### config.mk
export PLATFORM = asap7
export DESIGN_NAME = sat_counter
export DESIGN_NICKNAME = d
export VERILOG_FILES = /design/src/rtl/parity_checker_sat_counter.sv
export SDC_FILE = /design/constraint.sdc
export NUM_CORES = 1
export LEC_CHECK = 0
export ABC_AREA = 1
export BUFFER_PORTS_ARGS = -buffer_cell BUFx4_ASAP7_75t_R
export CAP_MARGIN = 20
export CORE_MARGIN = 1
export CORE_UTILIZATION = 48
export CORNER = TC
export CTS_CLUSTER_DIAMETER = 20
export DETAILED_ROUTE_END_ITERATION = 12
export GPL_TIMING_DRIVEN = 0
export PLACE_DENSITY_LB_ADDON = 0.1
export SLEW_MARGIN = 0
export SYNTH_ARGS = -nofsm -noshare
export SYNTH_HDL_FRONTEND = slang
export SYNTH_SLANG_ARGS = --single-unit
### constraint.sdc
# times in ps, capacitances in fF
create_clock -name clk -period 204 [get_ports clk]
set_clock_uncertainty 10 [all_clocks]
set_input_delay 20.4 -clock clk [delete_from_list [all_inputs] [get_ports clk]]
set_output_delay 20.4 -clock clk [all_outputs]
set_load 0.5 [all_outputs]
### src/rtl/parity_checker_sat_counter.sv
// Saturating up-counter with synchronous clear; clear has priority over increment.
module sat_counter #(
  parameter int unsigned Width = 8
) (
  input  logic             clk,
  input  logic             rst_n,
  input  logic             clr_i,
  input  logic             inc_i,
  output logic [Width-1:0] count_o
);

  logic [Width-1:0] count_q, count_d;

  always_comb begin
    count_d = count_q;
    if (clr_i) begin
      count_d = '0;
    end else if (inc_i && (count_q != {Width{1'b1}})) begin
      count_d = count_q + Width'(1);
    end
  end

  always_ff @(posedge clk or negedge rst_n) begin
    if (!rst_n) begin
      count_q <= '0;
    end else begin
      count_q <= count_d;
    end
  end

  assign count_o = count_q;

endmodule

==> qor.csv, run 1 <==
metric;value;unit
status;finished with violations;
failing checks;setup timing;
first-pass GRT wire length;247;um
Post-Route WL;142;um
DRT Pass-1 Iters;2;
Worst R2R Start;count_o[4]$_DFFE_PN0P_;
Worst Setup End Kind;flip-flop;
PwrDens;7210;nW/um2
reg2reg setup slack;-11;ps
total global-route track usage;5.41;%
full die area;38.5;um2
Peak VDD IR;0.00204;V
TNS Setup;-29.2;ps
Skew-Pair Late Insertion Delay;38;ps
maxcap violations;0;
WL M3;66;um
Seq/Total Area, Yosys;35.7;%
internal power;0.0553;mW
Clock Pin Slew Worst Setup and Hold Paths;16;ps
die width;6.21;um
Period Utilization, post-route;105;%
DR DRC count;0;
Final Hold Fails;0;
Antenna Diode Count;0;
mapped cell area;8.50;um2
core area;16.8;um2
Switching Share;34.8;%
I/O pin cnt;12;
most used cell, CP;NOR2x2;
crit path max-delay cell type;DFFASRHQNx1;
Synth warnings;1;
Cell variety after synth;20;
top_reg_cell synth;DFFASRHQNx1;
LEAKAGE;8.91;nW
share of cells above drive strength 1;37.6;%
max FFs per register;8;
min cycle time layout;215;ps
Worst slew margin;81.6;%
Placed Instances;110;
Clk network pwr share;36.2;%
Slew Viols, Final;0;
Critical Path Fanout Max;4;
Routability Congestion;0.483;
Initial Util;50.5;%
ANT nets after route;0;
Post-CTS Resized;0;
Slew @ Worst Pin;58.9;ps
Comb pwr share;26.0;%
CP max stage delay;79;ps
cell at the root of the clock tree;BUFx2;
Startpoint Class;flip-flop;
clk buf depth;2;
ys async rst share;100;%
clock tree sinks;8;
Yosys reg bits;8;
M2 Wirelength;52;um
sum of buffers and inverters on the critical path;0;
delay-heaviest family, CP;flip-flops;
die height;6.21;um
pin count of the biggest net entering global routing;9;
Mapped Cells;63;
f_max;4.65;GHz
nets@finish;99;
CP Cell Sequence;NOR2x2 -> NAND2x2 -> OAI21x1 -> XOR2x1 -> NOR2x2;
H-tree levels;1;
total CTS buffers;3;
data required time of the worst path;213;ps
TritonCTS clock tree;built;
Via Count;643;
post-DP HPWL;112;um
DR WL M4;16;um
Hold WC Path Type;in -> async;
via/cell ratio;5.23;
Syn-to-layout area delta;38.3;%
number of global-route vias before repair;612;
Worst Reg2Reg Path Length in Cells;5;
Setup-failing EPs final;5;
num rows;15;
I/O Buffers;10;
sequential power share;37.9;%
final worst slack;-11.2;ps
RSZ-0062 raised after global routing;yes;
sw power;0.0295;mW
Starting DRT DRC Count;8;
WHS;4.94;ps
Reg2Reg Capture Point;count_o[0]$_DFFE_PN0P_;
drt wl/cell;1.15;um
Avg Inst Size Synth;0.135;um2
critical path class;reg -> reg;
non-filler cells in the finished layout;123;
total gr overflow;0;
Data arrival, critical path;225;ps
==> worst max path at each step <==
stage                                 startpoint                     end  cells after the start
after floorplan           count_o[4]$_DFFE_PN0P_  count_o[0]$_DFFE_PN0P_                      5
after global placement    count_o[4]$_DFFE_PN0P_  count_o[0]$_DFFE_PN0P_                      5
after detailed placement  count_o[4]$_DFFE_PN0P_  count_o[0]$_DFFE_PN0P_                      5
after CTS                 count_o[4]$_DFFE_PN0P_  count_o[0]$_DFFE_PN0P_                      5
after global routing      count_o[4]$_DFFE_PN0P_  count_o[0]$_DFFE_PN0P_                      5
final                     count_o[4]$_DFFE_PN0P_  count_o[0]$_DFFE_PN0P_                      5
==> what timing repair did <==
action                                  CTS  global route
endpoints found under the setup margin    7             8
hold endpoints to repair                 12             0
setup buffers                             6             1
pin swaps                                 6             1
hold buffers                              3             0
==> power groups by stage <==
stage               Combinational (mW)  Clock [mW]  Sequential [mW]
CTS                             0.0214      0.0315           0.0321
floorplan                       0.0124           0           0.0330
finish                          0.0220      0.0307           0.0321
global placement                0.0183           0           0.0332
global route                    0.0233      0.0328           0.0322
detailed placement              0.0184           0           0.0332
==> metal layers <==
metal,up-vias,share of wire [%],GRT usage [%]
M1,249,-,-
M6,0,0,0
M7,-,0,0
M5,0,4.2,2.76
M3,29,46,9.63
M2,355,37,11.7
M4,10,11,2.69
==> kinds of logic (layout without fill, tap and decap cells) <==
group | Yosys count | in the layout | share of synthesized area (%)
buf+inv | 14 | 37 | 7.89
simple gates | 23 | 23 | 29.5
other cells | 1 | 8 | 0.515
flops | 8 | 8 | 35.7
compound gates | 16 | 16 | 24.4
xor+xnor | 1 | 1 | 2.06
==> final cells by class <==
class | count | area (um2)
Buffer | 1 | 0.0875
Timing Repair Buffer | 20 | 1.85
Inverter | 13 | 0.583
Sequential cell | 8 | 3.03
Tap cell | 30 | 0.875
Fill cell | 99 | 5.09
Multi-Input combinational cell | 40 | 4.75
Clock buffer | 3 | 0.219
Tie cell | 8 | 0.350
==> synth_stat cells (2+ instances only) <==
cell type / count / area share, %
AND3x1: 2 / 2.1
AOI211x1: 2 / 4.1
AOI21x1: 5 / 6.9
DFFASRHQNx1: 8 / 36
INVx1: 12 / 6.2
NAND2x1: 4 / 4.1
NAND2x2: 2 / 3.4
NAND3x1: 2 / 3.8
NOR2x1: 7 / 7.2
NOR2x2: 3 / 5.1
OA21x2: 2 / 2.4
OAI21x1: 6 / 8.2
==> worst reg2reg max path, stage by stage (launching register included) <==
cell,delay [ps]
DFFASRHQNx1,79
NOR2x2,23
NAND2x2,18
OAI21x1,22
XOR2x1,33
NOR2x2,11
==> layout by cell type (no fill, tap or decap), drive strengths merged <==
cell and instances:
OR3 1, AND3 2, AND2 2, AOI21 5, XOR2 1, BUF 24
INV 13, TIEHI 8, NOR2 10, OAI21 6, AO31 1, OA21 2
NAND3 2, AOI211 2, DFFASRHQN 8, NAND2 6
==> through the flow <==
stage               cell area [um2]  util, %  setup slack [ps]  power (mW)
finish                         11.8     69.8             -11.2      0.0848
global route                   11.8     69.8             -16.1      0.0882
CTS                            11.7     69.3             -12.3      0.0850
detailed placement             10.7     63.5             -22.2      0.0516
global placement               10.7     63.5             -20.7      0.0515
floorplan                      8.81        -             -11.8      0.0454
(Power assumes the default switching activity.)
==> inputs of run 2 (changes only) <==
--- a/config.mk
+++ b/config.mk
@@ -8,13 +8,16 @@
 export ABC_AREA = 1
 export BUFFER_PORTS_ARGS = -buffer_cell BUFx4_ASAP7_75t_R
 export CAP_MARGIN = 20
+export CELL_PAD_IN_SITES_DETAIL_PLACEMENT = 1
+export CELL_PAD_IN_SITES_GLOBAL_PLACEMENT = 1
+export CORE_ASPECT_RATIO = 0.8
 export CORE_MARGIN = 1
-export CORE_UTILIZATION = 48
+export CORE_UTILIZATION = 38
 export CORNER = TC
 export CTS_CLUSTER_DIAMETER = 20
 export DETAILED_ROUTE_END_ITERATION = 12
 export GPL_TIMING_DRIVEN = 0
-export PLACE_DENSITY_LB_ADDON = 0.1
+export PLACE_DENSITY_LB_ADDON = 0.15
 export SLEW_MARGIN = 0
 export SYNTH_ARGS = -nofsm -noshare
 export SYNTH_HDL_FRONTEND = slang
==> run 2 against run 1 <==
The run still ends with setup timing unresolved. Core utilization shrank 11 points. Sequential share of layout area shrank 1.5 points. Critical endpoint unchanged. Largest power group unchanged. Combinational power grew 17%. Critical path depth is the same. First-iteration DRC count is the same. Non-clock buffer count grew 8. Flip-flop and latch count is the same. Register-to-register slack gained 6 ps. Final cell count grew 6.5%. Sequential power is essentially flat. Via count grew 4.5%. Global-route usage grew 0.099 points.
==> qor.csv, run 2 (synthesis gave the netlist of run 1 again) <==
metric;value;unit;change
M2 Wirelength;74;um;+42%
number of global-route vias before repair;674;;+10%
post-DP HPWL;129;um;+15%
min cycle time layout;209;ps;-6.25 ps
Worst Reg2Reg Path Length in Cells;5;;unchanged
Place WS;-24.0;ps;-1.78 ps
Slew @ Worst Pin;51.9;ps;-7.04 ps
CP Cell Sequence;NOR2x2 -> NAND2x2 -> OAI21x1 -> XOR2x1 -> NOR2x2;;
full die area;45.4;um2;+18%
failing checks;setup timing;;
sw power;0.0312;mW;+5.9%
Period Utilization, post-route;102;%;-3.1 points
ANT nets after route;0;;unchanged
I/O pin cnt;12;;unchanged
Hold WC Path Type;in -> async;;
non-filler cells in the finished layout;131;;+6.5%
PwrDens;7090;nW/um2;-1.7%
core area;21.2;um2;+26%
DR WL M4;11;um;-31%
Routability Congestion;0.464;;-4.0%
commonest non-fill, non-tap cell in the layout;BUFx3;;
internal power;0.0574;mW;+3.8%
f_max;4.79;GHz;+3.0%
maxcap violations;0;;unchanged
WL M3;83;um;+26%
Slew Viols, Final;0;;unchanged
Initial Util;40.1;%;-10 points
Peak VDD IR;0.00314;V;+54%
Worst Setup End Kind;flip-flop;;
RSZ-0062 raised after global routing;yes;;
Final Hold Fails;0;;unchanged
Critical Path Fanout Max;3;;-1
Clock Pin Slew Worst Setup and Hold Paths;16;ps;about the same
clk buf depth;2;;unchanged
max FFs per register;8;;unchanged
total CTS buffers;3;;unchanged
Util after Layout;58.9;%;-11 points
most used cell, CP;NOR2x2;;
num rows;15;;unchanged
most frequent cells in the layout;16 x BUFx3, 10 x INVx1, 10 x BUFx4, 8 x DFFASRHQNx1, 8 x TIEHIx1;;
Startpoint Class;flip-flop;;
clock tree sinks;8;;unchanged
Total Power;0.0886;mW;+4.5%
via/cell ratio;5.13;;-1.9%
Syn-to-layout area delta;47.0;%;
die width;7.29;um;+17%
Data arrival, critical path;220;ps;-5 ps
Starting DRT DRC Count;8;;unchanged
die height;6.23;um;+0.35%
Placed Instances;110;;unchanged
cell at the root of the clock tree;BUFx2;;
Worst slew margin;83.8;%;+2.2 points
status;finished with violations;;
crit path max-delay cell type;DFFASRHQNx1;;
H-tree levels;1;;unchanged
Comb pwr share;29.0;%;+3.0 points
share of cells above drive strength 1;44.6;%;+6.9 points
dpl cell area;10.7;um2;unchanged
Via Count;672;;+4.5%
I/O Buffers;10;;unchanged
Post-Route WL;177;um;+25%
first-pass GRT wire length;296;um;+20%
TritonCTS clock tree;built;;
pin count of the biggest net entering global routing;9;;unchanged
DRT Pass-1 Iters;2;;unchanged
drt wl/cell;1.35;um;+17%
nets@finish;107;;+8.1%
total gr overflow;0;;unchanged
total global-route track usage;5.51;%;+0.099 points
LEAKAGE;10.5;nW;+17%
Clk network pwr share;35.1;%;-1.1 points
Final Cell Area;12.5;um2;+6.3%
delay-heaviest family, CP;flip-flops;;
CP max stage delay;72;ps;-6 ps
Skew-Pair Late Insertion Delay;38;ps;about the same
Setup-failing EPs final;2;;-3
Crit. path cell count;5;;unchanged
Antenna Diode Count;0;;unchanged
DR DRC count;0;;unchanged
Switching Share;35.2;%;+0.45 points
data required time of the worst path;215;ps;about the same
final worst slack;-4.91;ps;+6.25 ps
critical path class;reg -> reg;;
sequential power share;35.9;%;-2.0 points
sum of buffers and inverters on the critical path;0;;unchanged
-- run 2: changes by cell type in the layout (fill, tap and decap cells not counted), sizes merged --
cell	before	now
BUF	24	32
-- run 2: metrics by stage --
| stage | hold WS (ps) | setup TNS, ps |
|---|---|---|
| floorplan | -10.8 | -23.8 |
| global placement | 12.8 | -70.5 |
| detailed placement | 12.8 | -95.4 |
| CTS | 5.35 | -5.21 |
| global route | 4.57 | -28.2 |
| finish | 6.23 | -7.01 |
-- run 2: worst paths after layout --
kind	startpoint	endpoint	slack, ps
worst max-delay path	count_o[4]$_DFFE_PN0P_	count_o[0]$_DFFE_PN0P_	-5
worst min-delay path	rst_n	count_o[3]$_DFFE_PN0P_	6
worst max register to register	count_o[4]$_DFFE_PN0P_	count_o[0]$_DFFE_PN0P_	-5
worst min register to register	count_o[2]$_DFFE_PN0P_	count_o[2]$_DFFE_PN0P_	73
max in group asynchronous	rst_n	count_o[5]$_DFFE_PN0P_	164
min in group clk	clr_i	count_o[7]$_DFFE_PN0P_	7
-- run 2: final cells by class --
class                           count  area [um2]
Tap cell                           30       0.875
Multi-Input combinational cell     40        4.75
Tie cell                            8       0.350
Buffer                              1      0.0875
Clock buffer                        3       0.219
Fill cell                         165        8.72
Sequential cell                     8        3.03
Timing Repair Buffer               28        2.55
Inverter                           13       0.627
-- run 2: routing by layer --
layer | part of all wire (%) | global-route usage [%]
M7 | 0 | 0
M6 | 0 | 0
M5 | 4.5 | 3.35
M4 | 6.2 | 1.70
M3 | 47 | 10.3
M2 | 42 | 11.8
-- run 2: power groups by stage --
stage | Combinational (mW) | Clock, mW | Sequential, mW
finish | 0.0257 | 0.0311 | 0.0318
global route | 0.0270 | 0.0338 | 0.0319
CTS | 0.0237 | 0.0316 | 0.0318
detailed placement | 0.0188 | 0 | 0.0332
global placement | 0.0185 | 0 | 0.0331
floorplan | 0.0124 | 0 | 0.0330
-- run 2: worst register-to-register path, stage by stage, from the launching register on --
cell,delay [ps]
DFFASRHQNx1,72
NOR2x2,24
NAND2x2,18
OAI21x1,22
XOR2x1,34
NOR2x2,11
-- run 2: timing repair --
action / 4_1_cts / 5_1_grt
endpoints found under the hold margin: 12 / 0
pin swaps: 6 / 7
resized for setup: 1 / 2
endpoints found under the setup margin: 8 / 9
setup buffers: 11 / 4
hold buffers: 3 / 0
==> inputs of run 3 (changes only) <==
--- a/config.mk
+++ b/config.mk
@@ -6,13 +6,14 @@
 export NUM_CORES = 1
 export LEC_CHECK = 0
 export ABC_AREA = 1
+export ABC_CLOCK_PERIOD_IN_PS = 204
 export BUFFER_PORTS_ARGS = -buffer_cell BUFx4_ASAP7_75t_R
 export CAP_MARGIN = 20
 export CELL_PAD_IN_SITES_DETAIL_PLACEMENT = 1
 export CELL_PAD_IN_SITES_GLOBAL_PLACEMENT = 1
 export CORE_ASPECT_RATIO = 0.8
 export CORE_MARGIN = 1
-export CORE_UTILIZATION = 38
+export CORE_UTILIZATION = 35
 export CORNER = TC
 export CTS_CLUSTER_DIAMETER = 20
 export DETAILED_ROUTE_END_ITERATION = 12
@@ -22,3 +23,4 @@
 export SYNTH_ARGS = -nofsm -noshare
 export SYNTH_HDL_FRONTEND = slang
 export SYNTH_SLANG_ARGS = --single-unit
+export TNS_END_PERCENT = 20
==> run 3 against run 2 <==
The flow still finishes with violations (setup timing). Flip-flop and latch count did not move. Sequential power barely moved. Core utilization fell by 6.2 points. Final cell count did not move. Critical path depth did not move. Via count fell by 4.3%. Die area rose by 6.0%. Critical path type unchanged. Critical endpoint unchanged. Highest routed layer unchanged.
==> qor.csv, run 3 (synthesis gave the netlist of run 1 again) <==
metric;value;unit;change
status;finished with violations;;
failing checks;setup timing;;
Syn-to-layout area delta;46.1;%;
M2 Track Usage GR;8.63;%;-3.2 points
Period Utilization, post-route;104;%;+2.0 points
Skew-Pair Late Insertion Delay;38;ps;about the same
sw power;0.0306;mW;-2.1%
post-DP HPWL;121;um;-6.2%
DRT Pass-1 Iters;2;;unchanged
maxcap violations;0;;unchanged
first-pass GRT wire length;275;um;-7.1%
Final Hold Fails;0;;unchanged
internal power;0.0558;mW;-2.8%
f_max;4.70;GHz;-1.9%
PwrDens;6960;nW/um2;-1.9%
commonest non-fill, non-tap cell in the layout;BUFx3;;
TNS Setup;-16.4;ps;-9.40 ps
M3 Use GR;9.11;%;-1.2 points
H-tree levels;1;;unchanged
Routability Congestion;0.462;;-0.52%
GRT Max-Usage Layer;M3;;
Critical Path Fanout Max;4;;+1
RSZ-0062 raised after global routing;yes;;
I/O pin cnt;12;;unchanged
Worst Setup End Kind;flip-flop;;
TritonCTS clock tree;built;;
Worst R2R Start;count_o[0]$_DFFE_PN0P_;;
data required time of the worst path;217;ps;+2 ps
core area;23.6;um2;+11%
M4 Usage GRT;2.46;%;+0.76 points
Via Count;643;;-4.3%
non-filler cells in the finished layout;131;;unchanged
cell at the root of the clock tree;BUFx2;;
Switching Share;35.4;%;+0.17 points
fillers;183;;+11%
CP Cell Sequence;NOR2x2 -> NAND2x2 -> OAI21x1 -> XOR2x1 -> NOR2x2;;
Data arrival, critical path;226;ps;+6 ps
Setup-failing EPs final;4;;+2
Hold WC Path Type;in -> async;;
number of global-route vias before repair;656;;-2.7%
pin count of the biggest net entering global routing;9;;unchanged
DR WL M4;11;um;unchanged
Worst slew margin;83.2;%;-0.55 points
Starting DRT DRC Count;5;;-3
ANT nets after route;0;;unchanged
Placed Instances;112;;+1.8%
drt wl/cell;1.34;um;-1.1%
Clock Pin Slew Worst Setup and Hold Paths;16;ps;about the same
Startpoint Class;flip-flop;;
Peak VDD IR;0.00233;V;-26%
area of the multi-input gates;4.81;um2;+1.2%
Worst Setup SP;count_o[0]$_DFFE_PN0P_;;
via/cell ratio;4.91;;-4.3%
total gr overflow;0;;unchanged
total CTS buffers;3;;unchanged
Clk network pwr share;35.8;%;+0.7 points
full die area;48.1;um2;+6.0%
die height;6.41;um;+2.8%
most frequent cells in the layout;14 x BUFx3, 11 x INVx1, 10 x BUFx4, 8 x DFFASRHQNx1, 8 x TIEHIx1;;
share of cells above drive strength 1;43.4;%;-1.1 points
min cycle time layout;213;ps;+4.02 ps
WL M3;88;um;+6.0%
max FFs per register;8;;unchanged
die width;7.51;um;+3.0%
total global-route track usage;4.52;%;-1.0 points
Post-Route WL;175;um;-1.1%
clock tree sinks;8;;unchanged
most used cell, CP;NOR2x2;;
Slew @ Worst Pin;53.7;ps;+1.77 ps
M2 Wirelength;68;um;-8.1%
CP max stage delay;69;ps;-3 ps
Initial Util;36.1;%;-4.0 points
nets@finish;105;;-1.9%
LEAKAGE;10.3;nW;-1.5%
Slew Viols, Final;0;;unchanged
DR DRC count;0;;unchanged
Antenna Diode Count;0;;unchanged
sequential power share;36.9;%;+1.0 points
Comb pwr share;27.2;%;-1.8 points
I/O Buffers;10;;unchanged
num rows;16;;+1
clk buf depth;2;;unchanged
critical path class;reg -> reg;;
final worst slack;-8.93;ps;-4.02 ps
crit path max-delay cell type;DFFASRHQNx1;;
Register Area;3.03;um2;unchanged
-- run 3: worst paths after layout --
path / end / slack (ps) / cells after the start
min reg2reg: count_o[7]$_DFFE_PN0P_ / 70 / 2
max reg2reg: count_o[0]$_DFFE_PN0P_ / -9 / 5
max: count_o[0]$_DFFE_PN0P_ / -9 / 5
min in group clk: count_o[7]$_DFFE_PN0P_ / 6 / 3
max in group asynchronous: count_o[6]$_DFFE_PN0P_ / 165 / 3
min: count_o[1]$_DFFE_PN0P_ / 5 / 3
-- run 3: worst max-delay path: cells and delay by family (launching register included) --
kind             cells  cell delay [ps]
AO/OA/AOI/OAI        1               24
XOR/XNOR             1               34
flip-flops           1               69
AND/OR/NAND/NOR      3               59
-- run 3: per-layer routing --
layer	part of all wire (%)	vias up
M1	-	261
M2	39	350
M3	50	23
M4	6.3	9
M5	3.4	0
M6	0	0
M7	0	-
-- run 3: power by group through the flow --
| stage | clock network [mW] | logic (mW) | registers, mW |
|---|---|---|---|
| final | 0.0310 | 0.0235 | 0.0319 |
| after global routing | 0.0333 | 0.0249 | 0.0320 |
| after CTS | 0.0316 | 0.0233 | 0.0318 |
| after detailed placement | 0 | 0.0186 | 0.0332 |
| after global placement | 0 | 0.0185 | 0.0331 |
| after floorplan | 0 | 0.0124 | 0.0330 |
-- run 3: repair_timing --
action | CTS | global route
hold buffers | 3 | 0
pin swaps | 3 | 3
setup buffers | 8 | 5
hold endpoints to repair | 12 | 0
setup endpoints to repair | 7 | 6
gates resized for setup | 1 | 2
-- run 3: area by class of cell --
| class | instances | share of cell area, % |
|---|---|---|
| Buffer | 1 | 0.704 |
| Tie cell | 8 | 2.82 |
| Clock buffer | 3 | 1.76 |
| Timing Repair Buffer | 26 | 19.1 |
| Multi-Input combinational cell | 40 | 38.7 |
| Inverter | 13 | 4.93 |
| Tap cell | 32 | 7.51 |
| Sequential cell | 8 | 24.4 |
-- run 3: through the flow --
step / util, % / setup slack [ps] / cell area, um2 / total power, mW / hold WS [ps]
floorplan: - / -11.9 / 8.81 / 0.0454 / -10.8
global placement: 45.7 / -21.7 / 10.8 / 0.0517 / 12.7
detailed placement: 45.7 / -23.5 / 10.8 / 0.0518 / 12.6
CTS: 50.6 / -7.63 / 11.9 / 0.0867 / 4.87
global route: 52.7 / -15.9 / 12.4 / 0.0902 / 4.78
finish: 52.7 / -8.93 / 12.4 / 0.0864 / 4.69
